The PDK used here is IHP SG13G2 with a modified .lib file: the timing, capacitance and power values were changed, while the .lef, .gds and wire RC files are unchanged. All results below are for the modified .lib, and differ from what the original PDK gives.

===== src/rtl/bus_mem_responder.sv =====
// Purpose : memory-side responder on the snooping coherence bus; commits WriteBacks, answers ReadMisses with ReadHit data.
// Latency : ReadMiss sampled while idle -> reply on bus_out LATENCY cycles later, held for one cycle; replies spaced >= LATENCY+2.
// Backpr. : no backpressure on bus_in; up to two reads queue behind the active one, further reads are dropped and flag overflow.
//
// Ports:
//   clock     rising-edge system clock
//   resetn    asynchronous active-low reset (clears FSM, queue, store, flags)
//   bus_in    snooped bus message {msg, tag, value}; msg 2'b00 = idle
//   bus_out   reply message {ReadHit, tag, data}; all zeros when not replying
//   busy      a read is in flight or queued
//   overflow  sticky: a ReadMiss was dropped because the queue was full
//   rd_cnt / wb_cnt  (only with MEM_RESP_STATS_EN defined) wrapping counts of
//                    replies sent and WriteBacks sampled
module bus_mem_responder #(
    parameter int TAG_W   = 3,
    parameter int DATA_W  = 4,
    parameter int LATENCY = 2
) (
    input  logic                      clock,
    input  logic                      resetn,
    input  logic [2+TAG_W+DATA_W-1:0] bus_in,
    output logic [2+TAG_W+DATA_W-1:0] bus_out,
    output logic                      busy,
    output logic                      overflow
`ifdef MEM_RESP_STATS_EN
    ,
    output logic [7:0]                rd_cnt,
    output logic [7:0]                wb_cnt
`endif
);

    localparam int BUS_W = 2 + TAG_W + DATA_W;
    localparam int DEPTH = 2 ** TAG_W;

    localparam logic [1:0] READ_MISS  = 2'b01;
    localparam logic [1:0] READ_HIT   = 2'b10;
    localparam logic [1:0] WRITE_BACK = 2'b11;

    typedef enum logic [1:0] {
        IDLE  = 2'd0,
        WAIT  = 2'd1,
        REPLY = 2'd2
    } state_t;

    // Bus message fields
    logic [1:0]        in_msg;
    logic [TAG_W-1:0]  in_tag;
    logic [DATA_W-1:0] in_val;
    logic              rd_req;
    logic              wb_req;

    assign in_msg = bus_in[BUS_W-1 -: 2];
    assign in_tag = bus_in[DATA_W +: TAG_W];
    assign in_val = bus_in[DATA_W-1:0];
    assign rd_req = (in_msg == READ_MISS);
    assign wb_req = (in_msg == WRITE_BACK);

    // Backing store
    logic [DATA_W-1:0] mem [DEPTH];

    // FSM state
    state_t            state, state_nxt;
    logic [3:0]        cnt, cnt_nxt;
    logic [TAG_W-1:0]  cur_tag, cur_tag_nxt;

    // Two-entry pending queue
    logic [TAG_W-1:0]  q_tag [2];
    logic              rd_ptr;
    logic [1:0]        q_count;
    logic              wr_idx;
    logic              pop;
    logic              bypass;
    logic              push;
    logic              push_ok;
    logic              drop;

    // With a pop in the same cycle as a push into a full queue, the write lands
    // in the slot being vacated; its old value is consumed combinationally.
    assign wr_idx  = rd_ptr ^ q_count[0];
    assign push    = rd_req & ~bypass;
    assign drop    = push & (q_count == 2'd2) & ~pop;
    assign push_ok = push & ~drop;

    always_comb begin
        state_nxt   = state;
        cnt_nxt     = cnt;
        cur_tag_nxt = cur_tag;
        pop         = 1'b0;
        bypass      = 1'b0;
        case (state)
            IDLE: begin
                // Queued work takes priority; a fresh request only skips the
                // queue when nothing is waiting ahead of it.
                if (q_count != 2'd0) begin
                    pop         = 1'b1;
                    cur_tag_nxt = q_tag[rd_ptr];
                    cnt_nxt     = 4'(LATENCY);
                    state_nxt   = WAIT;
                end else if (rd_req) begin
                    bypass      = 1'b1;
                    cur_tag_nxt = in_tag;
                    cnt_nxt     = 4'(LATENCY);
                    state_nxt   = WAIT;
                end
            end
            WAIT: begin
                cnt_nxt = cnt - 4'd1;
                if (cnt == 4'd1) begin
                    state_nxt = REPLY;
                end
            end
            REPLY: begin
                state_nxt = IDLE;
            end
            default: begin
                state_nxt = IDLE;
            end
        endcase
    end

    always_ff @(posedge clock or negedge resetn) begin
        if (!resetn) begin
            state   <= IDLE;
            cnt     <= 4'd0;
            cur_tag <= '0;
        end else begin
            state   <= state_nxt;
            cnt     <= cnt_nxt;
            cur_tag <= cur_tag_nxt;
        end
    end

    always_ff @(posedge clock or negedge resetn) begin
        if (!resetn) begin
            q_tag[0] <= '0;
            q_tag[1] <= '0;
            rd_ptr   <= 1'b0;
            q_count  <= 2'd0;
            overflow <= 1'b0;
        end else begin
            if (push_ok) begin
                q_tag[wr_idx] <= in_tag;
            end
            if (pop) begin
                rd_ptr <= ~rd_ptr;
            end
            case ({push_ok, pop})
                2'b10:   q_count <= q_count + 2'd1;
                2'b01:   q_count <= q_count - 2'd1;
                default: q_count <= q_count;
            endcase
            if (drop) begin
                overflow <= 1'b1;
            end
        end
    end

    always_ff @(posedge clock or negedge resetn) begin
        if (!resetn) begin
            for (int i = 0; i < DEPTH; i++) begin
                mem[i] <= '0;
            end
        end else if (wb_req) begin
            mem[in_tag] <= in_val;
        end
    end

    // Store is read live during REPLY so a WriteBack landing in WAIT is seen.
    always_comb begin
        bus_out = '0;
        if (state == REPLY) begin
            bus_out = {READ_HIT, cur_tag, mem[cur_tag]};
        end
    end

    assign busy = (state != IDLE) | (q_count != 2'd0);

`ifdef MEM_RESP_STATS_EN
    always_ff @(posedge clock or negedge resetn) begin
        if (!resetn) begin
            rd_cnt <= 8'd0;
            wb_cnt <= 8'd0;
        end else begin
            if (state == REPLY) begin
                rd_cnt <= rd_cnt + 8'd1;
            end
            if (wb_req) begin
                wb_cnt <= wb_cnt + 8'd1;
            end
        end
    end
`endif

endmodule


===== config.mk =====
export PLATFORM = ihp-sg13g2
export DESIGN_NAME = bus_mem_responder
export DESIGN_NICKNAME = d
export VERILOG_FILES = /design/src/rtl/bus_mem_responder.sv
export SDC_FILE = /design/constraint.sdc
export NUM_CORES = 1
export LEC_CHECK = 0
export BUFFER_PORTS_ARGS = -buffer_cell sg13g2_buf_2
export CAP_MARGIN = 20
export CORE_MARGIN = 24
export CORE_UTILIZATION = 30
export CTS_CLUSTER_DIAMETER = 60
export CTS_CLUSTER_SIZE = 5
export DETAILED_ROUTE_END_ITERATION = 8
export GPL_TIMING_DRIVEN = 0
export LIB_FILES = /design/modified/sg13g2_stdcell_typ_1p20V_25C.lib
export SLEW_MARGIN = 20
export SYNTH_ARGS = -nofsm -noshare
export SYNTH_HDL_FRONTEND = slang
export SYNTH_SLANG_ARGS = --single-unit

===== constraint.sdc =====
create_clock -name clock -period 2.12 [get_ports clock]
set_clock_uncertainty 0.1 [all_clocks]
set_input_delay 0.106 -clock clock [delete_from_list [all_inputs] [get_ports clock]]
set_output_delay 0.106 -clock clock [all_outputs]
set_load 0.02 [all_outputs]

===== ihp-sg13g2_excerpts/config.mk =====
# Some lines of ihp-sg13g2/config.mk
# The design's config.mk overrides what is set with ?=.
export DONT_USE_CELLS += \
sg13g2_lgcp_1 \
sg13g2_sighold \
sg13g2_slgcp_1 \
sg13g2_dfrbp_2
export CORE_MARGIN ?= 17.5
export PLACE_DENSITY ?= 0.65
export MIN_ROUTING_LAYER    ?= Metal2
export MAX_ROUTING_LAYER    ?= Metal5

===== ihp-sg13g2_excerpts/tech.lef =====
# Some lines of ihp-sg13g2/lef/sg13g2_tech.lef
LAYER Metal1
  TYPE ROUTING ;
  DIRECTION HORIZONTAL ;
  PITCH 0.42 ;
  WIDTH 0.16 ;
END Metal1
LAYER Metal2
  TYPE ROUTING ;
  DIRECTION VERTICAL ;
  PITCH 0.48 ;
  WIDTH 0.20 ;
END Metal2
LAYER Metal3
  TYPE ROUTING ;
  DIRECTION HORIZONTAL ;
  PITCH 0.42 ;
  WIDTH 0.20 ;
END Metal3
LAYER Metal4
  TYPE ROUTING ;
  DIRECTION VERTICAL ;
  PITCH 0.48 ;
  WIDTH 0.20 ;
END Metal4
LAYER Metal5
  TYPE ROUTING ;
  DIRECTION HORIZONTAL ;
  PITCH 0.42 ;
  WIDTH 0.20 ;
END Metal5
# Some lines of ihp-sg13g2/lef/sg13g2_stdcell.lef
SITE CoreSite
  CLASS CORE ;
  SIZE 0.48 BY 3.78 ;
END CoreSite

===== ihp-sg13g2_excerpts/setRC.tcl =====
# Some lines of ihp-sg13g2/setRC.tcl
# Resistance in kohm and capacitance in pF, per um of wire. Final timing uses extracted values instead.
set_layer_rc -layer Metal2 -resistance 2.53519E-03 -capacitance 1.69121E-04
set_layer_rc -layer Metal3 -resistance 1.54329E-03 -capacitance 1.82832E-04
set_layer_rc -layer Metal4 -resistance 6.31424E-04 -capacitance 1.66454E-04
set_layer_rc -layer Metal5 -resistance 6.84051E-04 -capacitance 8.57431E-05
set_wire_rc -signal -resistance 2.07259E-03 -capacitance 1.73072E-04
set_wire_rc -clock -resistance 2.48603E-03 -capacitance 1.44812E-04

===== ihp-sg13g2_excerpts/modified/cells.lib =====
/* modified .lib (not the original values) */
/* An excerpt, not the whole library; the values are the modified ones that the flow read. It holds,
   for a selection of cell families, the type with the most total area after synthesis of run 1. It
   also covers part of the worst setup path after layout of run 1. Delay tables are given for some
   arcs of that path, cut to the rows and columns near its slews and loads. Where several tables fit
   an arc's edges, the slowest sets its delay; tables that set no delay on this path are left out.
   The other tables are samples, cut to their first index points. Other cells, attributes and tables
   are omitted. */
/* /design/modified/sg13g2_stdcell_typ_1p20V_25C.lib (modified) */
library (sg13g2_stdcell_typ_1p20V_25C) {
  delay_model : table_lookup;
  capacitive_load_unit (1,pf);
  leakage_power_unit : "1pW";
  time_unit : "1ns";
  voltage_unit : "1V";
  input_threshold_pct_fall : 50;
  input_threshold_pct_rise : 50;
  nom_voltage : 1.2;
  output_threshold_pct_fall : 50;
  output_threshold_pct_rise : 50;
  slew_lower_threshold_pct_fall : 20;
  slew_lower_threshold_pct_rise : 20;
  slew_upper_threshold_pct_fall : 80;
  slew_upper_threshold_pct_rise : 80;
  power_lut_template (POWER_7x7ds1) {
    variable_1 : input_transition_time;
    variable_2 : total_output_net_capacitance;
  }
  lu_table_template (TIMING_DELAY_7x7ds1) {
    variable_1 : input_net_transition;
    variable_2 : total_output_net_capacitance;
  }
  power_lut_template (passive_POWER_7x1ds1) {
    variable_1 : input_transition_time;
  }
  cell (sg13g2_a21oi_1) {
    area : 9.072;
    cell_leakage_power : 116.767;
    pin (Y) {
      direction : "output";
      function : "!((A1*A2)+B1)";
      timing () {
        related_pin : "A1";
        timing_sense : negative_unate;
        timing_type : combinational;
        cell_rise (TIMING_DELAY_7x7ds1) {
          index_1 ("0.0186, 0.0966, 0.174");
          index_2 ("0.001, 0.0234, 0.039");
          values ( \
            "0.0431574, 0.164407, 0.247237", \
            "0.066836, 0.194269, 0.277489", \
            "0.0797977, 0.219376, 0.303655" \
          );
        }
      }
    }
    pin (A1) {
      direction : "input";
      capacitance : 0.00334545;
      rise_capacitance : 0.00331437;
      fall_capacitance : 0.00337653;
    }
    pin (A2) {
      direction : "input";
      capacitance : 0.00338493;
      rise_capacitance : 0.00343636;
      fall_capacitance : 0.00333351;
    }
    pin (B1) {
      direction : "input";
      capacitance : 0.0031949;
      rise_capacitance : 0.00327317;
      fall_capacitance : 0.00311665;
    }
  }
  cell (sg13g2_and2_1) {
    area : 9.072;
    cell_leakage_power : 130.73;
    pin (X) {
      direction : "output";
      function : "(A*B)";
      timing () {
        related_pin : "A";
        timing_sense : positive_unate;
        timing_type : combinational;
        cell_rise (TIMING_DELAY_7x7ds1) {
          index_1 ("0.0186, 0.0966, 0.174");
          index_2 ("0.001, 0.0234, 0.039");
          values ( \
            "0.0643086, 0.13103, 0.173421", \
            "0.0955326, 0.163198, 0.205516", \
            "0.116023, 0.184489, 0.227027" \
          );
        }
      }
    }
    pin (A) {
      direction : "input";
      capacitance : 0.00259341;
      rise_capacitance : 0.00259526;
      fall_capacitance : 0.00259155;
    }
    pin (B) {
      direction : "input";
      capacitance : 0.00258684;
      rise_capacitance : 0.00264129;
      fall_capacitance : 0.00253239;
    }
  }
  cell (sg13g2_buf_1) {
    area : 7.2576;
    cell_leakage_power : 206.293;
    pin (X) {
      direction : "output";
      function : "A";
    }
    pin (A) {
      direction : "input";
      capacitance : 0.00208232;
      rise_capacitance : 0.00210931;
      fall_capacitance : 0.00205533;
    }
  }
  cell (sg13g2_buf_2) {
    area : 9.072;
    pin (X) {
      direction : "output";
      function : "A";
      timing () {
        related_pin : "A";
        timing_sense : positive_unate;
        timing_type : combinational;
        cell_rise (TIMING_DELAY_7x7ds1) {
          index_1 ("0.0966, 0.174");
          index_2 ("0.001, 0.0468, 0.078");
          values ( \
            "0.144938, 0.255321, 0.323082", \
            "0.182486, 0.295165, 0.36303" \
          );
        }
      }
    }
    pin (A) {
      direction : "input";
      capacitance : 0.00240972;
      rise_capacitance : 0.00244996;
      fall_capacitance : 0.00236948;
    }
  }
  cell (sg13g2_buf_8) {
    area : 23.5872;
    pin (X) {
      direction : "output";
      function : "A";
      timing () {
        related_pin : "A";
        timing_sense : positive_unate;
        timing_type : combinational;
        cell_fall (TIMING_DELAY_7x7ds1) {
          index_1 ("0.0186, 0.0966");
          index_2 ("0.001, 0.1872");
          values ( \
            "0.0977132, 0.199305", \
            "0.155307, 0.258774" \
          );
        }
      }
    }
    pin (A) {
      direction : "input";
      capacitance : 0.00788052;
      rise_capacitance : 0.00801214;
      fall_capacitance : 0.0077489;
    }
  }
  cell (sg13g2_dfrbpq_1) {
    area : 48.9888;
    cell_leakage_power : 954.665;
    pin (Q) {
      direction : "output";
      function : "IQ";
      timing () {
        related_pin : "CLK";
        timing_sense : non_unate;
        timing_type : rising_edge;
        cell_fall (TIMING_DELAY_7x7ds1) {
          index_1 ("0.0186, 0.0966");
          index_2 ("0.001, 0.0234, 0.039");
          values ( \
            "0.223713, 0.303221, 0.35341", \
            "0.278246, 0.357937, 0.408324" \
          );
        }
      }
    }
    pin (CLK) {
      direction : "input";
      capacitance : 0.0026035;
      rise_capacitance : 0.00279119;
      fall_capacitance : 0.00238453;
      internal_power () {
        rise_power (passive_POWER_7x1ds1) {
          index_1 ("0.0186, 0.0966, 0.174");
          values ( \
            "0.00729089, 0.00703593, 0.00705335" \
          );
        }
      }
    }
    pin (D) {
      direction : "input";
      capacitance : 0.00133444;
      rise_capacitance : 0.00132496;
      fall_capacitance : 0.00134394;
    }
    pin (RESET_B) {
      direction : "input";
      capacitance : 0.00478146;
      rise_capacitance : 0.00479079;
      fall_capacitance : 0.00477368;
    }
    ff (IQ,IQN) {
      clear : "RESET_B'";
      clocked_on : "CLK";
      next_state : "D";
    }
  }
  cell (sg13g2_inv_1) {
    area : 5.4432;
    cell_leakage_power : 69.3035;
    pin (Y) {
      direction : "output";
      function : "!(A)";
      timing () {
        related_pin : "A";
        timing_sense : negative_unate;
        timing_type : combinational;
        cell_rise (TIMING_DELAY_7x7ds1) {
          index_1 ("0.0186, 0.0966");
          index_2 ("0.001, 0.0234");
          values ( \
            "0.0306414, 0.126496", \
            "0.0593518, 0.189795" \
          );
        }
      }
    }
    pin (A) {
      direction : "input";
      capacitance : 0.00358431;
      rise_capacitance : 0.003649;
      fall_capacitance : 0.00351964;
    }
  }
  cell (sg13g2_mux2_1) {
    area : 18.144;
    cell_leakage_power : 229.095;
    pin (X) {
      direction : "output";
      function : "(!S*A0)+(S*A1)";
      internal_power () {
        related_pin : "S";
        rise_power (POWER_7x7ds1) {
          index_1 ("0.0186, 0.0966, 0.174");
          index_2 ("0.001, 0.0234");
          values ( \
            "0.0056276, 0.00586357", \
            "0.00557097, 0.00579497", \
            "0.00555162, 0.00573173" \
          );
        }
      }
    }
    pin (A0) {
      direction : "input";
      capacitance : 0.00339227;
      rise_capacitance : 0.00344407;
      fall_capacitance : 0.00334046;
    }
    pin (A1) {
      direction : "input";
      capacitance : 0.00351922;
      rise_capacitance : 0.00357082;
      fall_capacitance : 0.00346763;
    }
    pin (S) {
      direction : "input";
      capacitance : 0.00616138;
      rise_capacitance : 0.00621784;
      fall_capacitance : 0.00610492;
    }
  }
  cell (sg13g2_mux4_1) {
    area : 38.1024;
    pin (X) {
      direction : "output";
      function : "(A0*(!S0*!S1))+(A1*(S0*!S1))+(A2*(!S0*S1))+(A3*(S0*S1))";
      timing () {
        related_pin : "A0";
        timing_sense : positive_unate;
        timing_type : combinational;
        cell_fall (TIMING_DELAY_7x7ds1) {
          index_1 ("0.0186, 0.0966");
          index_2 ("0.001, 0.0234");
          values ( \
            "0.188926, 0.282251", \
            "0.226558, 0.320338" \
          );
        }
      }
    }
    pin (A0) {
      direction : "input";
      capacitance : 0.00339453;
      rise_capacitance : 0.00344757;
      fall_capacitance : 0.00334148;
    }
    pin (A1) {
      direction : "input";
      capacitance : 0.00336688;
      rise_capacitance : 0.00341667;
      fall_capacitance : 0.00331711;
    }
    pin (A2) {
      direction : "input";
      capacitance : 0.00339288;
      rise_capacitance : 0.00344382;
      fall_capacitance : 0.00334195;
    }
    pin (A3) {
      direction : "input";
      capacitance : 0.00346823;
      rise_capacitance : 0.00351774;
      fall_capacitance : 0.00341871;
    }
    pin (S0) {
      direction : "input";
      capacitance : 0.0100635;
      rise_capacitance : 0.0119934;
      fall_capacitance : 0.00813362;
    }
    pin (S1) {
      direction : "input";
      capacitance : 0.00612202;
      rise_capacitance : 0.00618943;
      fall_capacitance : 0.00605462;
    }
  }
  cell (sg13g2_nand2b_1) {
    area : 9.072;
    cell_leakage_power : 194.213;
    pin (Y) {
      direction : "output";
      function : "!(!A_N*B)";
      timing () {
        related_pin : "B";
        timing_sense : negative_unate;
        timing_type : combinational;
        cell_rise (TIMING_DELAY_7x7ds1) {
          index_1 ("0.0186, 0.0966");
          index_2 ("0.001, 0.0234");
          values ( \
            "0.0347884, 0.120348", \
            "0.0696111, 0.177991" \
          );
        }
      }
    }
    pin (A_N) {
      direction : "input";
      capacitance : 0.00230945;
      rise_capacitance : 0.00234026;
      fall_capacitance : 0.00227863;
    }
    pin (B) {
      direction : "input";
      capacitance : 0.00311613;
      rise_capacitance : 0.00323802;
      fall_capacitance : 0.00299425;
    }
  }
  cell (sg13g2_nor2_1) {
    area : 7.2576;
    cell_leakage_power : 118.581;
    pin (Y) {
      direction : "output";
      function : "!(A+B)";
    }
    pin (A) {
      direction : "input";
      capacitance : 0.00422655;
      rise_capacitance : 0.00418693;
      fall_capacitance : 0.00426616;
    }
    pin (B) {
      direction : "input";
      capacitance : 0.00405749;
      rise_capacitance : 0.00415995;
      fall_capacitance : 0.00395502;
    }
  }
  cell (sg13g2_nor2_2) {
    area : 10.8864;
    pin (Y) {
      direction : "output";
      function : "!(A+B)";
      timing () {
        related_pin : "B";
        timing_sense : negative_unate;
        timing_type : combinational;
        cell_rise (TIMING_DELAY_7x7ds1) {
          index_1 ("0.0186, 0.0966");
          index_2 ("0.001, 0.0234");
          values ( \
            "0.0441065, 0.14103", \
            "0.0732506, 0.189204" \
          );
        }
      }
    }
    pin (A) {
      direction : "input";
      capacitance : 0.00806661;
      rise_capacitance : 0.00800306;
      fall_capacitance : 0.00813017;
    }
    pin (B) {
      direction : "input";
      capacitance : 0.00779;
      rise_capacitance : 0.00799406;
      fall_capacitance : 0.00758594;
    }
  }
  cell (sg13g2_o21ai_1) {
    area : 9.072;
    cell_leakage_power : 210.222;
    pin (Y) {
      direction : "output";
      function : "!((A1+A2)*B1)";
      timing () {
        related_pin : "B1";
        timing_sense : negative_unate;
        timing_type : combinational;
        when : "(!A1 * A2)";
        cell_fall (TIMING_DELAY_7x7ds1) {
          index_1 ("0.0186, 0.0966");
          index_2 ("0.001, 0.0234");
          values ( \
            "0.0308378, 0.126675", \
            "0.0518319, 0.166554" \
          );
        }
      }
      internal_power () {
        related_pin : "B1";
        rise_power (POWER_7x7ds1) {
          index_1 ("0.0186, 0.0966, 0.174");
          index_2 ("0.001, 0.0234");
          values ( \
            "0.00184697, 0.00240706", \
            "0.00167971, 0.00214965", \
            "0.00184142, 0.00199189" \
          );
        }
      }
    }
    pin (A1) {
      direction : "input";
      capacitance : 0.00316926;
      rise_capacitance : 0.00325633;
      fall_capacitance : 0.00308218;
    }
    pin (A2) {
      direction : "input";
      capacitance : 0.00314016;
      rise_capacitance : 0.00331589;
      fall_capacitance : 0.00296444;
    }
    pin (B1) {
      direction : "input";
      capacitance : 0.00301705;
      rise_capacitance : 0.00310164;
      fall_capacitance : 0.00293246;
    }
  }
  cell (sg13g2_or2_1) {
    area : 9.072;
    cell_leakage_power : 136.725;
    pin (X) {
      direction : "output";
      function : "(A+B)";
      timing () {
        related_pin : "A";
        timing_sense : positive_unate;
        timing_type : combinational;
        cell_rise (TIMING_DELAY_7x7ds1) {
          index_1 ("0.0186, 0.0966");
          index_2 ("0.001, 0.0234");
          values ( \
            "0.0772224, 0.167607", \
            "0.128137, 0.219238" \
          );
        }
      }
    }
    pin (A) {
      direction : "input";
      capacitance : 0.00293781;
      rise_capacitance : 0.00292657;
      fall_capacitance : 0.00294905;
    }
    pin (B) {
      direction : "input";
      capacitance : 0.00273357;
      rise_capacitance : 0.00279526;
      fall_capacitance : 0.00267187;
    }
  }
  cell (sg13g2_tielo) {
    area : 7.2576;
    cell_leakage_power : 71.153;
    pin (L_LO) {
      direction : "output";
      function : "0";
    }
  }
  cell (sg13g2_xor2_1) {
    area : 14.5152;
    cell_leakage_power : 181.121;
    pin (X) {
      direction : "output";
      function : "(A^B)";
      timing () {
        related_pin : "A";
        timing_sense : non_unate;
        timing_type : combinational;
        cell_rise (TIMING_DELAY_7x7ds1) {
          index_1 ("0.0186, 0.0966");
          index_2 ("0.001, 0.0234, 0.039");
          values ( \
            "0.0587262, 0.190667, 0.281033", \
            "0.0873396, 0.223767, 0.314427" \
          );
        }
      }
    }
    pin (A) {
      direction : "input";
      capacitance : 0.00723904;
      rise_capacitance : 0.0073252;
      fall_capacitance : 0.00715287;
    }
    pin (B) {
      direction : "input";
      capacitance : 0.00647087;
      rise_capacitance : 0.00657313;
      fall_capacitance : 0.00636861;
    }
  }
}

(results with the modified .lib)
Yosys cells after proc, flatten, opt, wreduce, memory -nomap -nowiden
Cells that the tools add are included.
{ "word_totals": {"ff_bits": 51, "output_inout_bits": 11, "word_cells": 88} }
{ "op_classes": {"add_sub_neg": 3, "magnitude_cmp": 6, "eq_ne": 10, "n_mux": 28, "bitwise": 14, "reduce_logical": 11} }
{ "op_table": {"columns": ["cell", "n"], "rows": [
  ["32-bit bitwise mux", 1],
  ["4-bit 2-to-1 mux", 5],
  ["3-bit 2-to-1 mux", 6],
  ["4-bit binary-select mux with 3-bit select", 1],
  ["4-bit demux with 3-bit select", 1],
  ["2-bit nonzero test", 5],
  ["9-bit 2-to-1 mux", 1],
  ["2-bit equality test, second input constant", 4],
  ["4-bit >= comparator, second input constant", 2],
  ["3-bit NOT with 4-bit output", 2],
  ["2-bit case mux with 2 select lines", 2],
  ["4-bit case mux with 2 select lines", 1],
  ["6-bit bitwise mux", 1],
  ["2-bit by 1-bit equality test with 1-bit output, second input constant", 3],
  ["2-bit 2-to-1 mux", 3],
  ["2-bit AND reduction", 3],
  ["1-bit 2-to-1 mux", 5],
  ["1-bit AND", 4],
  ["4-bit by 1-bit equality test with 1-bit output, second input constant", 1],
  ["2-bit >= comparator, second input constant", 2],
  ["4-bit by 1-bit < comparator with 1-bit output, second input constant", 1],
  ["1-bit NOT", 4],
  ["1-bit NOT with 2-bit output", 2],
  ["4-bit by 1-bit subtractor with 4-bit output, second input constant", 1],
  ["10 further kinds", 11]
]} }

Longest topological paths before layout
Gate-level depths: netlist of run 1.
{ "depth": {"ltp_word": 12, "mapped_depth": 6} }

Worst setup path before layout of run 1
Ideal clock, no wire load.
{ "synth_path": {"path_kind": "reg-to-reg", "from": "reg state[1]", "to": "reg q_tag[4] in the netlist's numbering", "arrival_ns": 1.241, "required_time_ns": 1.840, "path_slack_ns": 0.599, "stages_incl_launch_ff": 6, "period_less_slack_ns": 1.521, "path_cell_list": "dfrbpq_1 -> buf_8 -> or2_1 -> mux2_2 -> nor3_2 -> mux2_1"} }
{ "synth_via": {"elab_chain_len": 8, "word_cells_on_any_way": 10} }
{ "synth_rtl": {"columns": ["element", "line", "rtl"], "rows": [
  ["start, declared", "62", "state_t state, state_nxt;"],
  ["start signal, assigned", "127", "state <= state_nxt;"],
  ["2-bit logical NOT *", "90", "case (state)"],
  ["1-bit 2-to-1 mux", "90", null],
  ["1-bit NOT", "80", "assign push = rd_req & ~bypass;"],
  ["1-bit AND", "80", null],
  ["1-bit AND (2 in a row)", "81", "assign drop = push & (q_count == 2'd2) & ~pop;"],
  ["1-bit NOT", "82", "assign push_ok = push & ~drop;"],
  ["1-bit AND *", "82", null],
  ["end signal, assigned by index", "142", "q_tag[wr_idx] <= in_tag;"],
  ["end, declared", "67", "logic [TAG_W-1:0] q_tag [2];"]
]} }
Every way passes the cells marked *; elsewhere a longest branch is shown, timed or not.
A chain may end at the register's enable or synchronous reset.

Final worst setup path of run 1
{ "layout_path": {"from": "reg cur_tag[1]", "to": "out bus_out[3]"} }
{ "layout_via": {"elab_chain_len": 5} }
{ "layout_rtl": {"columns": ["element", "line", "rtl"], "rows": [
  ["start, declared", "64", "logic [TAG_W-1:0] cur_tag, cur_tag_nxt;"],
  ["start signal, assigned", "129", "cur_tag <= cur_tag_nxt;"],
  ["3-bit NOT with 4-bit output (not written as such)", "172", "bus_out = {READ_HIT, cur_tag, mem[cur_tag]};"],
  ["4-bit binary-select mux with 3-bit select", "172", null],
  ["4-bit 2-to-1 mux (not written as such) (2 in a row)", "172", null],
  ["9-bit 2-to-1 mux", "171", "if (state == REPLY) begin"],
  ["end, declared", "22", "output logic [2+TAG_W+DATA_W-1:0] bus_out,"]
]} }
Every way passes these cells. The select of a mux whose other input is x is not followed.

Use of the excerpt's cells after synthesis of run 1
{ "synth_cells_by_type": {"columns": ["lib_cell", "n", "total_area_um2"], "rows": [
  ["dfrbpq_1", 51, 2498.4],
  ["mux2_1", 42, 762.0],
  ["o21ai_1", 24, 217.7],
  ["nand2b_1", 22, 199.6],
  ["mux4_1", 4, 152.4],
  ["nor2_1", 15, 108.9],
  ["buf_1", 11, 79.8],
  ["and2_1", 5, 45.4],
  ["buf_2", 5, 45.4],
  ["a21oi_1", 4, 36.3],
  ["xor2_1", 2, 29.0],
  ["or2_1", 3, 27.2],
  ["buf_8", 1, 23.6],
  ["nor2_2", 2, 21.8],
  ["inv_1", 3, 16.3],
  ["tielo", 1, 7.3],
  ["types not in the excerpt (13)", 33, 342.9],
  ["total", 228, 4614.0]
]} }

Worst setup path after layout of run 1, arc by arc
Extracted parasitics: loads include the wires, and delays are computed at the effective capacitance, not at the whole load.
{ "layout_launch": {"path_kind": "reg-to-output", "launch_clk_at_ns": 0.3822} }
{ "layout_path_arcs": {"columns": ["lib_cell", "arc", "edges", "wire_delay_in_ns", "in_slew_ns", "load_cap_pF", "cell_delay_ns"], "rows": [
  ["dfrbpq_1", "CLK->Q", "rise->fall", 0.0000, 0.0723, 0.0083, 0.2874],
  ["buf_8", "A->X", "fall->fall", 0.0000, 0.0500, 0.0464, 0.1456],
  ["buf_8", "A->X", "fall->fall", 0.0006, 0.0504, 0.0252, 0.1344],
  ["buf_8", "A->X", "fall->fall", 0.0003, 0.0396, 0.0416, 0.1351],
  ["nand2b_1", "B->Y", "fall->rise", 0.0012, 0.0474, 0.0035, 0.0582],
  ["o21ai_1", "B1->Y", "rise->fall", 0.0000, 0.0451, 0.0093, 0.0758],
  ["mux4_1", "A0->X", "fall->fall", 0.0001, 0.0754, 0.0100, 0.2538],
  ["nor2_2", "B->Y", "fall->rise", 0.0001, 0.0779, 0.0052, 0.0871],
  ["buf_2", "A->X", "rise->rise", 0.0001, 0.1053, 0.0240, 0.2044]
]} }
{ "layout_path_end": {"arrival_ns": 1.7669, "required_time_ns": 1.9140, "path_slack_ns": 0.1471} }

(results with the modified .lib)
==> results of run 1 <==
-- cell usage in the layout (no fill, tap or decap), types with 6 or more instances in the layout --
cell      count
dfrbpq_1     51
mux2_1       42
o21ai_1      24
nand2b_1     22
buf_2        22
buf_1        16
nor2_1       12
buf_4        10
nand2_1      10
buf_8         9
nor2b_1       6
-- stage by stage --
| stage | instances | hold WS, ns |
|---|---|---|
| 2_1_floorplan | 228 | 0.1467 |
| 5_1_grt | 270 | 0.05988 |
| 3_5_place_dp | 253 | 0.2664 |
| 3_3_place_gp | 242 | 0.2617 |
| 4_1_cts | 270 | 0.06934 |
| 6_report | 270 | 0.06137 |
-- how the worst max path moves through the flow --
stage | from | endpoint | depth (start not counted)
floorplan | state[1] | q_tag[4] | 5
global route | cur_tag[1] | bus_out[3] | 8
CTS | cur_tag[1] | bus_out[3] | 8
detailed placement | cur_tag[1] | bus_out[1] | 7
global placement | cur_tag[1] | bus_out[2] | 6
finish | cur_tag[1] | bus_out[3] | 8
-- registers in the layout, summed over array words and instances (netlist names) --
register and flops:
cur_tag 3, q_tag 6, cnt 4, q_count 2
state 2, overflow 1, mem 32, rd_ptr 1
-- cells in the mapped netlist --
master / instances / area, sq um
xor2_1: 2 / 29.03
nand2b_1: 22 / 199.6
nor3_1: 1 / 9.072
inv_1: 3 / 16.33
buf_1: 11 / 79.83
a22oi_1: 1 / 10.85
nor4_1: 2 / 21.77
nand3b_1: 1 / 12.70
a21oi_1: 4 / 36.29
dfrbpq_1: 51 / 2498
nand4_1: 1 / 10.89
a21o_1: 2 / 25.40
nor2_1: 15 / 108.9
and2_1: 5 / 45.36
mux2_1: 42 / 762.0
xnor2_1: 1 / 14.52
mux2_2: 1 / 19.96
nor2b_1: 6 / 54.43
or2_1: 3 / 27.22
tielo: 1 / 7.258
nor2_2: 2 / 21.77
buf_4: 1 / 14.52
nor3_2: 3 / 48.99
buf_2: 5 / 45.36
nand2_1: 10 / 72.58
buf_8: 1 / 23.59
o21ai_1: 24 / 217.7
mux4_1: 4 / 152.4
nand3_1: 3 / 27.22
-- power groups by stage --
stage	clock network (mW)	registers (mW)	logic [mW]
6_report	0.319	1.22	0.842
3_3_place_gp	0	1.24	0.736
2_1_floorplan	0	1.22	0.600
5_1_grt	0.363	1.24	0.936
3_5_place_dp	0	1.24	0.756
4_1_cts	0.325	1.22	0.798
-- critical path: cells and delay by family (launching register included) --
kind | cells | cell delay [ns]
mux | 1 | 0.25
simple gates | 2 | 0.15
flops | 1 | 0.29
compound gates | 1 | 0.08
buf+inv | 4 | 0.62
-- layer usage --
layer	vias up	part of all wire, %	GRT usage (%)
Metal1	902	-	-
Metal3	27	45	5.627
Metal4	0	1.8	0.07688
Metal2	791	53	9.379
Metal5	-	0	0
-- logic make-up (layout without fill, tap and decap cells) --
family	count (synthesis)	after routing
AND/OR/NAND/NOR	74	74
flip-flops	51	51
multiplexers	47	47
AO/OA/AOI/OAI	31	31
buffers and inverters	21	63
XOR/XNOR	3	3
other	1	1
-- cell type report --
class | instances | area share (%)
Sequential cell | 51 | 48.20
Clock buffer | 14 | 3.395
Tie cell | 1 | 0.1400
Timing Repair Buffer | 28 | 6.160
Multi-Input combinational cell | 155 | 37.42
Inverter | 3 | 0.3150
Buffer | 18 | 4.375
-- what timing repair did --
action,in CTS,in global routing
gates resized for setup,12,9
hold buffers,3,0
hold endpoints to repair,4,0
endpoints found under the setup margin,4,4
==> results.txt, run 1 <==
----------------------------------------------------
[Power]
  Fraction of power consumed by combinational cells ... a little over a third
  Switching share of total power ... a little under a third
  Net Sw Power ... 762.8 uW
  Leakage power of the design ... just over 800 nW
  Clock network fraction of total power ... 13.4%
  Internal power ... 1.622 mW
  Sequential share of power ... between 50 and 60%
  Overall power after layout ... 2.385 mW
  Worst VDD drop ... just under 0.003 V
  Power density cells ... approximately 460 nW/um^2

[Clocking]
  Clock Latency Late Sink ... between 0.3 and 0.4 ns
  Buffer cell driving the clock tree root ... buf_4
  Setup repair bufs after CTS ... 0
  Clk pin slew, worst setup/hold paths ... 0.07 ns
  Cts bufs inserted ... 9
  Number of buffers on the longest clock path ... 2
  Maximum level of the CTS H-tree ... 3
  Clock tree from TritonCTS ... built
  Num Clock Sinks ... between 50 and 60

[Logic synthesis]
  Xor/xnor cell area share of the yosys netlist ... 0.9438%
  Fraction of the mapped netlist area in compound gates ... under 10%
  Share of cell area taken by muxes after synthesis ... 20.25%
  Main combinational cell family by area after synthesis ... multiplexers
  Number of nets produced by synthesis ... 239
  Portion of the post-synthesis area used by sequential elements ... between 50 and 60%
  Mapped Area ... around 4600 sq um
  Flip-flop and latch count after synthesis ... 51
  Avg Synthesized Cell Area ... between 20 and 25 sq um
  Synth warnings ... 1
  Share of synthesized cell area in and, or, nand and nor gates ... between 10% and 20%
  Gate count after technology mapping ... between 200 and 250
  Netlist cell types ... 29

[Critical path]
  Critical path start-end classification ... reg -> out
  Most common cell type on the critical path ... buf_8
  Register-to-register setup slack ... 0.45 ns
  Critical Path Source Type ... flip-flop
  Length in cells of the worst reg-to-reg path ... 4
  Data required time of the worst path ... around 1.9 ns
  Crit path arrival time ... 1.77 ns
  Launch instance of the worst register-to-register path ... state[0]
  Max incr delay on CP ... approximately 0.29 ns
  Sequence of cells on the critical path ... buf_8, buf_8, buf_8, nand2b_1, o21ai_1, mux4_1, nor2_2, buf_2
  Crit Path Max Fanout ... 8
  Critical path endpoint category ... output pin
  Slowest CP cell ... dfrbpq_1
  Reg2reg end ... q_tag[5]

[Timing]
  Final count of negative-setup-slack endpoints ... 0
  Final hold violations ... 0
  Pins over their fanout limit ... 0
  Minimum clock period after layout ... 1.973 ns
  Rel. slew slack ... 80.64%
  Measured slew at the worst slew-check pin ... 0.4854 ns
  Setup repair after global routing missed its margin ... no
  Timing-limited maximum frequency ... 0.5069 GHz
  Final clock period utilization by the worst path ... 93.06%
  Number of pins with negative max-slew slack in the final report ... 0
  Worst path setup slack after routing ... between 0.1 and 0.15 ns
  Setup Total Neg Slack ... 0 ns

[Layout]
  Count of antenna diodes in the layout ... 0
  Relative area change from synthesis to final layout ... 12.35%
  Core utilization of the finished layout ... 34.61%
  Area used by multi-input combinational logic ... about 1900 sq um
  Fraction of final layout cells with drive strength greater than 1 ... 18.52%
  Filler cells ... between 900 and 1,000
  Storage cell area ... between 2000 and 2500 sq um
  Final instance area ... about 5200 sq um
  NumNets Final ... between 200 and 300

[Global route]
  Wire length of the first global-routing pass ... approximately 12,000 um
  Overall global routing resource usage ... 3.663%
  Global-route congestion overflow total ... 0
  Vias in the first global route ... roughly 1,800
  Largest net degree at the start of global routing ... 9
  Initial antenna violation count ... 0

[Floorplanning]
  Die span in x ... approximately 170 um
  Row count ... 32
  I/O pin count ... 22
  Starting density of the core ... between 30% and 40%
  Number of well taps ... 0
  Full die area ... around 30,000 sq um
  Placeable core region ... 14,980 sq um
  Y dimension of the die ... between 150 and 200 um

[Placement]
  Placer Congestion ... 0.4442
  Post-DP HPWL ... approximately 5700 um
  Post-Place Cell Area ... between 4000 and 5000 sq um
  IO Port Bufs ... 14
  Worst setup timing slack at the placement stage ... ~0.26 ns

[Detailed routing]
  Mean number of vias per cell ... roughly 6.4
  Routed Antenna Nets ... 0
  Final routed DRC violation total ... 0
  Metal2 layer wirelength in the final routing ... between 3000 and 4000 um
  Total Routed Length ... roughly 7500 um
  Metal4 routed wirelength ... 138 um
  Iteration-0 DRC Markers ... 72
  Per-cell routed wire length ... roughly 28 um
  Vias after detailed routing ... around 1,700
  Metal3 wire length ... roughly 3400 um
  Total iterations of the first detailed-routing run ... 4

[Run status]
  Result of the run ... finished, final reports clean

[Flow run]
  Max-cap viol count ... 0

[Hold path]
  WHS Path Cells ... 2
  Endpoint of the worst hold-timing path ... mem[26]
  Path class of the lowest-slack min-delay path ... in -> reg
  Worst hold start ... bus_in[2]

----------------------------------------------------
(Power assumes the default switching activity.)
==> run 2: changes to the inputs <==
--- a/config.mk
+++ b/config.mk
@@ -14,6 +14,7 @@
 export DETAILED_ROUTE_END_ITERATION = 8
 export GPL_TIMING_DRIVEN = 0
 export LIB_FILES = /design/modified/sg13g2_stdcell_typ_1p20V_25C.lib
+export REMOVE_ABC_BUFFERS = 1
 export SLEW_MARGIN = 20
 export SYNTH_ARGS = -nofsm -noshare
 export SYNTH_HDL_FRONTEND = slang
==> constraint.sdc (replaced) <==
create_clock -name clock -period 2.56 [get_ports clock]
set_clock_uncertainty 0.1 [all_clocks]
set_input_delay 0.128 -clock clock [delete_from_list [all_inputs] [get_ports clock]]
set_output_delay 0.128 -clock clock [all_outputs]
set_load 0.02 [all_outputs]
(results with the modified .lib)
==> run 2 against run 1 <==
  * Final area shrank 3.4%
  * Die area is the same
  * Routed wire length grew 1.1%
  * Critical path type unchanged
  * Highest routed layer is now Metal5
==> results.txt, run 2 (synthesized netlist as in run 1, its figures left out) <==
----------------------------------------------------
[Run status]
  Result of the run ... finished, final reports clean

[Global route]
  Wire length of the first global-routing pass ... 11,910 um (-0.84%)
  Global-route congestion overflow total ... 0 (unchanged)
  Overall global routing resource usage ... 3.690% (+0.027 points)
  Initial antenna violation count ... 0 (unchanged)
  Largest net degree at the start of global routing ... 9 (unchanged)
  Vias in the first global route ... 1,843 (+0.16%)

[Floorplanning]
  Number of well taps ... 0 (unchanged)
  Full die area ... 29,590 sq um (unchanged)
  Y dimension of the die ... 172.0 um (unchanged)
  Starting density of the core ... 30.80% (unchanged)
  I/O pin count ... 22 (unchanged)
  Placeable core region ... 14,980 sq um (unchanged)
  Die span in x ... 172.0 um (unchanged)
  Row count ... 32 (unchanged)

[Clocking]
  Setup repair bufs after CTS ... 0 (unchanged)
  Cts bufs inserted ... 9 (unchanged)
  Num Clock Sinks ... 51 (unchanged)
  Number of hold buffers added after CTS ... 2 (-1)
  Clock Latency Late Sink ... 0.39 ns (about the same)
  Number of buffers on the longest clock path ... 2 (unchanged)
  Clock tree from TritonCTS ... built
  Maximum level of the CTS H-tree ... 3 (unchanged)
  Buffer cell driving the clock tree root ... buf_4
  Clk pin slew, worst setup/hold paths ... 0.08 ns (about the same)
  Cts repair resizes ... 0 (-12)

[Timing]
  Timing-limited maximum frequency ... 0.4206 GHz
  Final count of negative-setup-slack endpoints ... 0 (unchanged)
  Measured slew at the worst slew-check pin ... 0.6015 ns (+0.1161 ns)
  Setup repair after global routing missed its margin ... no
  Final hold violations ... 0 (unchanged)
  Setup Total Neg Slack ... 0 ns (unchanged)
  Final clock period utilization by the worst path ... around 93%
  Number of pins with negative max-slew slack in the final report ... 0 (unchanged)
  Worst path setup slack after routing ... 0.1822 ns (+0.03511 ns)
  Minimum clock period after layout ... between 2 and 2.5 ns
  Rel. slew slack ... 76.01% (-4.6 points)
  Pins over their fanout limit ... 0 (unchanged)

[Layout]
  Most common cell after layout, fill and taps aside ... dfrbpq_1
  Relative area change from synthesis to final layout ... 8.533%
  NumNets Final ... 272 (-2.2%)
  Count of antenna diodes in the layout ... 0 (unchanged)
  Fraction of final layout cells with drive strength greater than 1 ... 15.15% (-3.4 points)
  Register name with the most flops ... mem
  Max FFs per register ... 32 (unchanged)
  Commonest cells after routing, fill and taps aside ... dfrbpq_1 (51), mux2_1 (42), buf_2 (25)
  Registers with the highest flip-flop counts ... mem (32), q_tag (6), cnt (4)

[Power]
  Switching share of total power ... 31.88% (-0.10 points)
  Power density cells ... 376.4 nW/um^2 (-18%)
  Fraction of power consumed by combinational cells ... 28.8% (-6.5 points)
  Sequential share of power ... 57.2% (+5.9 points)
  Net Sw Power ... 600.8 uW (-21%)
  Leakage power of the design ... 821.2 nW (+0.93%)
  Internal power ... 1.283 mW (-21%)
  Clock network fraction of total power ... 13.9% (+0.5 points)
  Worst VDD drop ... 0.002680 V (-10%)

[Critical path]
  Launch instance of the worst register-to-register path ... q_count[0]
  Crit Path Max Fanout ... 8 (unchanged)
  Crit path arrival time ... 2.15 ns (+0.38 ns)
  Critical path endpoint category ... output pin
  Data required time of the worst path ... 2.33 ns (+0.42 ns)
  Critical path start-end classification ... reg -> out
  Critical Path Source Type ... flip-flop
  Setup crit start ... cur_tag[1]

[Detailed routing]
  Mean number of vias per cell ... 6.455 (+1.3%)
  Final routed DRC violation total ... 0 (unchanged)
  Routed Antenna Nets ... 0 (unchanged)
  Per-cell routed wire length ... 28.75 um (+3.3%)
  Metal4 routed wirelength ... 215 um (+56%)
  Vias after detailed routing ... 1,704 (-0.93%)
  Metal3 wire length ... 3480 um (+3.1%)
  Highest Signal Layer ... Metal5
  Iteration-0 DRC Markers ... 48 (-33%)
  Total Routed Length ... 7591 um (+1.1%)
  Total iterations of the first detailed-routing run ... 5 (+1)
  Metal2 layer wirelength in the final routing ... 3889 um (-2.7%)

[Placement]
  Worst setup timing slack at the placement stage ... 0.5936 ns (+0.3379 ns)
  Post-DP HPWL ... 5620 um (-0.95%)
  IO Port Bufs ... 20 (+6)
  Placer Congestion ... 0.4675 (+5.2%)

[Flow run]
  Max-cap viol count ... 0 (unchanged)

[Hold path]
  Worst hold start ... bus_in[5]
  Path class of the lowest-slack min-delay path ... in -> reg

----------------------------------------------------
## run 2: cell count changes in the layout (fill, tap and decap cells not counted)
cell	delta
nor2_1	+3
buf_8	-9
buf_1	-2
buf_4	-1
nor2_2	-3
buf_2	+3
dlygate4sd3_1	+3
## run 2: power groups by stage
stage          logic (mW)  registers, mW  clock network (mW)
5_1_grt             0.614           1.10               0.298
3_3_place_gp        0.483           1.13                   0
2_1_floorplan       0.393           1.08                   0
6_report            0.543           1.08               0.263
3_5_place_dp        0.541           1.10                   0
4_1_cts             0.545           1.08               0.271
## run 2: path summary, 6_finish.rpt
path	end	depth (start not counted)	slack [ns]
setup / recovery	bus_out[0]	7	0.18
hold / removal	q_tag[4]	2	0.02
setup reg to reg	q_tag[5]	4	0.87
hold reg to reg	overflow	1	0.30
max in group asynchronous	mem[23]	4	1.14
min in group asynchronous	q_tag[3]	2	0.17
## run 2: metal layers
metal	track usage, %	vias to the layer above
Metal1	-	892
Metal2	8.933	778
Metal3	5.866	30
Metal4	0.3383	4
Metal5	0	-
## run 2: metrics by stage
stage / instances / util, % / total power [mW] / instance area [sq um] / hold slack [ns]
floorplan: 210 / - / 1.475 / 4451 / 0.1687
global placement: 230 / 30.92 / 1.613 / 4632 / 0.2650
detailed placement: 244 / 31.60 / 1.637 / 4734 / 0.2717
CTS: 260 / 32.99 / 1.896 / 4942 / 0.003123
global route: 264 / 33.43 / 2.014 / 5008 / 0.009603
finish: 264 / 33.43 / 1.885 / 5008 / 0.02199
## run 2: cell type report
| type | count | area [sq um] |
|---|---|---|
| timing repair buffer | 40 | 381.0 |
| tie | 1 | 7.258 |
| fill | 969 | 9972 |
| multi-input combinational | 155 | 1929 |
| inverter | 3 | 16.33 |
| sequential | 51 | 2498 |
| clock buffer | 14 | 176.0 |
## run 2: critical path, stage by stage (launching register included)
cell	delay, ns
dfrbpq_1	0.28
buf_1	0.17
buf_1	0.29
buf_1	0.33
o21ai_1	0.13
mux4_1	0.26
nor2_1	0.10
buf_2	0.21
==> run 3: changes to the inputs <==
--- a/config.mk
+++ b/config.mk
@@ -7,6 +7,8 @@
 export LEC_CHECK = 0
 export BUFFER_PORTS_ARGS = -buffer_cell sg13g2_buf_2
 export CAP_MARGIN = 20
+export CELL_PAD_IN_SITES_DETAIL_PLACEMENT = 1
+export CELL_PAD_IN_SITES_GLOBAL_PLACEMENT = 1
 export CORE_MARGIN = 24
 export CORE_UTILIZATION = 30
 export CTS_CLUSTER_DIAMETER = 60
@@ -14,6 +16,7 @@
 export DETAILED_ROUTE_END_ITERATION = 8
 export GPL_TIMING_DRIVEN = 0
 export LIB_FILES = /design/modified/sg13g2_stdcell_typ_1p20V_25C.lib
+export PLACE_DENSITY_LB_ADDON = 0.1
 export REMOVE_ABC_BUFFERS = 1
 export SLEW_MARGIN = 20
 export SYNTH_ARGS = -nofsm -noshare
(results with the modified .lib)
==> run 3 against run 2 <==
  * Die area is the same
  * Sequential share of layout area increased by 0.24 points
  * Worst hold slack better by 0.0083 ns
  * Utilization is 0.16 points lower
  * Critical endpoint unchanged
  * Largest power group unchanged
  * Critical path depth did not move
  * Cell count is 0.76% lower
  * Largest cell class unchanged
==> results.txt, run 3 (synthesized netlist as in run 1, its figures left out) <==
----------------------------------------------------
[Timing]
  Final clock period utilization by the worst path ... 85.28% (-7.6 points)
  Measured slew at the worst slew-check pin ... 0.5500 ns (-0.05146 ns)
  Setup Total Neg Slack ... 0 ns (unchanged)
  Worst slack on hold paths ... 0.03026 ns (+0.008270 ns)
  Timing-limited maximum frequency ... 0.4580 GHz (+8.9%)
  Pins over their fanout limit ... 0 (unchanged)
  Setup repair after global routing missed its margin ... no
  Minimum clock period after layout ... 2.183 ns (-0.1946 ns)
  Rel. slew slack ... 78.06% (+2.1 points)
  Final hold violations ... 0 (unchanged)
  Number of pins with negative max-slew slack in the final report ... 0 (unchanged)
  Final count of negative-setup-slack endpoints ... 0 (unchanged)

[Layout]
  Core utilization of the finished layout ... 33.27% (-0.16 points)
  Count of antenna diodes in the layout ... 0 (unchanged)
  Registers with the highest flip-flop counts ... mem (32), q_tag (6), cnt (4)
  Relative area change from synthesis to final layout ... 8.022%
  Area used by multi-input combinational logic ... 1929 sq um (unchanged)
  Fraction of final layout cells with drive strength greater than 1 ... 17.18% (+2.0 points)
  Max FFs per register ... 32 (unchanged)
  Storage cell area ... 2498 sq um (unchanged)
  Register name with the most flops ... mem
  NumNets Final ... 270 (-0.74%)
  Commonest cells after routing, fill and taps aside ... dfrbpq_1 (51), mux2_1 (42), buf_2 (30)
  Filler cells ... 1,033 (+6.6%)
  Most common cell after layout, fill and taps aside ... dfrbpq_1

[Detailed routing]
  Metal4 routed wirelength ... 0 um (-100%)
  Routed Antenna Nets ... 0 (unchanged)
  Mean number of vias per cell ... 6.221 (-3.6%)
  Per-cell routed wire length ... 30.86 um (+7.3%)
  Vias after detailed routing ... 1,630 (-4.3%)
  Iteration-0 DRC Markers ... 44 (-8.3%)
  Final routed DRC violation total ... 0 (unchanged)
  Metal3 wire length ... 3999 um (+15%)
  Total iterations of the first detailed-routing run ... 3 (-2)
  Total Routed Length ... 8085 um (+6.5%)
  Metal2 layer wirelength in the final routing ... 4085 um (+5.0%)

[Global route]
  Global-route congestion overflow total ... 0 (unchanged)
  Routing usage on Metal4 ... 0% (-0.34 points)
  Wire length of the first global-routing pass ... 12,820 um (+7.7%)
  Metal2 capacity usage during global routing ... 9.240% (+0.31 points)
  Metal3 track utilization from global routing ... 7.013% (+1.1 points)
  Layer with the highest usage after global routing ... Metal2
  Initial antenna violation count ... 0 (unchanged)
  Largest net degree at the start of global routing ... 9 (unchanged)
  Overall global routing resource usage ... 4.008% (+0.32 points)
  Vias in the first global route ... 1,895 (+2.8%)

[Floorplanning]
  Full die area ... 29,590 sq um (unchanged)
  Y dimension of the die ... 172.0 um (unchanged)
  Die span in x ... 172.0 um (unchanged)
  I/O pin count ... 22 (unchanged)
  Placeable core region ... 14,980 sq um (unchanged)
  Starting density of the core ... 30.80% (unchanged)
  Number of well taps ... 0 (unchanged)
  Row count ... 32 (unchanged)

[Power]
  Worst VDD drop ... 0.004211 V (+57%)
  Leakage power of the design ... 796.1 nW (-3.1%)
  Power density cells ... 381.7 nW/um^2 (+1.4%)

[Clocking]
  Number of buffers on the longest clock path ... 2 (unchanged)
  Buffer cell driving the clock tree root ... buf_4
  Clock tree from TritonCTS ... built
  Setup repair bufs after CTS ... 0 (unchanged)
  Cts bufs inserted ... 9 (unchanged)
  Clock Latency Late Sink ... 0.39 ns (about the same)
  Num Clock Sinks ... 51 (unchanged)
  Clk pin slew, worst setup/hold paths ... 0.09 ns (about the same)
  Maximum level of the CTS H-tree ... 3 (unchanged)

[Run status]
  Result of the run ... finished, final reports clean

[Flow run]
  Max-cap viol count ... 0 (unchanged)

[Critical path]
  Critical path start-end classification ... reg -> out
  Crit path arrival time ... 1.96 ns (-0.19 ns)
  Critical path endpoint category ... output pin
  Data required time of the worst path ... 2.33 ns (about the same)
  Register-to-register setup slack ... 0.84 ns (-0.03 ns)
  Critical Path Source Type ... flip-flop
  Crit Path Max Fanout ... 8 (unchanged)

[Placement]
  Placer Congestion ... 0.4574 (-2.2%)
  Post-DP HPWL ... 6116 um (+8.8%)
  IO Port Bufs ... 20 (unchanged)

[Hold path]
  Path class of the lowest-slack min-delay path ... in -> reg

----------------------------------------------------
run 3: final timing paths:
kind	from	to	depth (start not counted)
worst max-delay path	cur_tag[1]	bus_out[0]	7
worst min-delay path	bus_in[6]	q_tag[5]	2
worst max register to register	q_count[0]	q_tag[4]	4
worst min register to register	overflow	overflow	1
max in group asynchronous	resetn	mem[0]	4
min in group asynchronous	resetn	q_count[0]	3
run 3: worst max-delay path: stages, from the launching register on:
cell and delay (ns):
dfrbpq_1 0.42, buf_2 0.25, buf_2 0.22, nand2b_1 0.11
o21ai_1 0.08, mux4_1 0.24, nor2_1 0.06, buf_2 0.19
run 3: repair_timing:
action,in CTS,in global routing
resized for setup,0,5
hold buffers,1,3
endpoints found under the setup margin,0,4
hold endpoints to repair,2,5
run 3: layout make-up:
class	count	share of cell area, %
Tie cell	1	0.1456
Timing Repair Buffer	38	7.171
Inverter	3	0.3276
Sequential cell	51	50.13
Multi-Input combinational cell	155	38.70
Clock buffer	14	3.531
run 3: routing by layer:
metal,up-vias,part of all wire [%]
Metal1,887,-
Metal2,743,51
Metal3,0,49
Metal4,0,0
Metal5,-,0
run 3: metrics by stage:
| stage | setup slack (ns) | cell area (sq um) | power [mW] | std cells |
|---|---|---|---|---|
| 6_report | 0.3768 | 4984 | 1.902 | 262 |
| 3_5_place_dp | 0.5396 | 4741 | 1.653 | 245 |
| 4_1_cts | 0.06851 | 4933 | 1.927 | 260 |
| 5_1_grt | 0.1114 | 4984 | 2.053 | 262 |
| 3_3_place_gp | 0.4567 | 4632 | 1.644 | 230 |
| 2_1_floorplan | 1.023 | 4451 | 1.475 | 210 |
run 3: report_power, final:
part | internal, mW | switching (mW)
sequential | 0.926 | 0.159
clock | 0.0943 | 0.174
combinational | 0.265 | 0.284
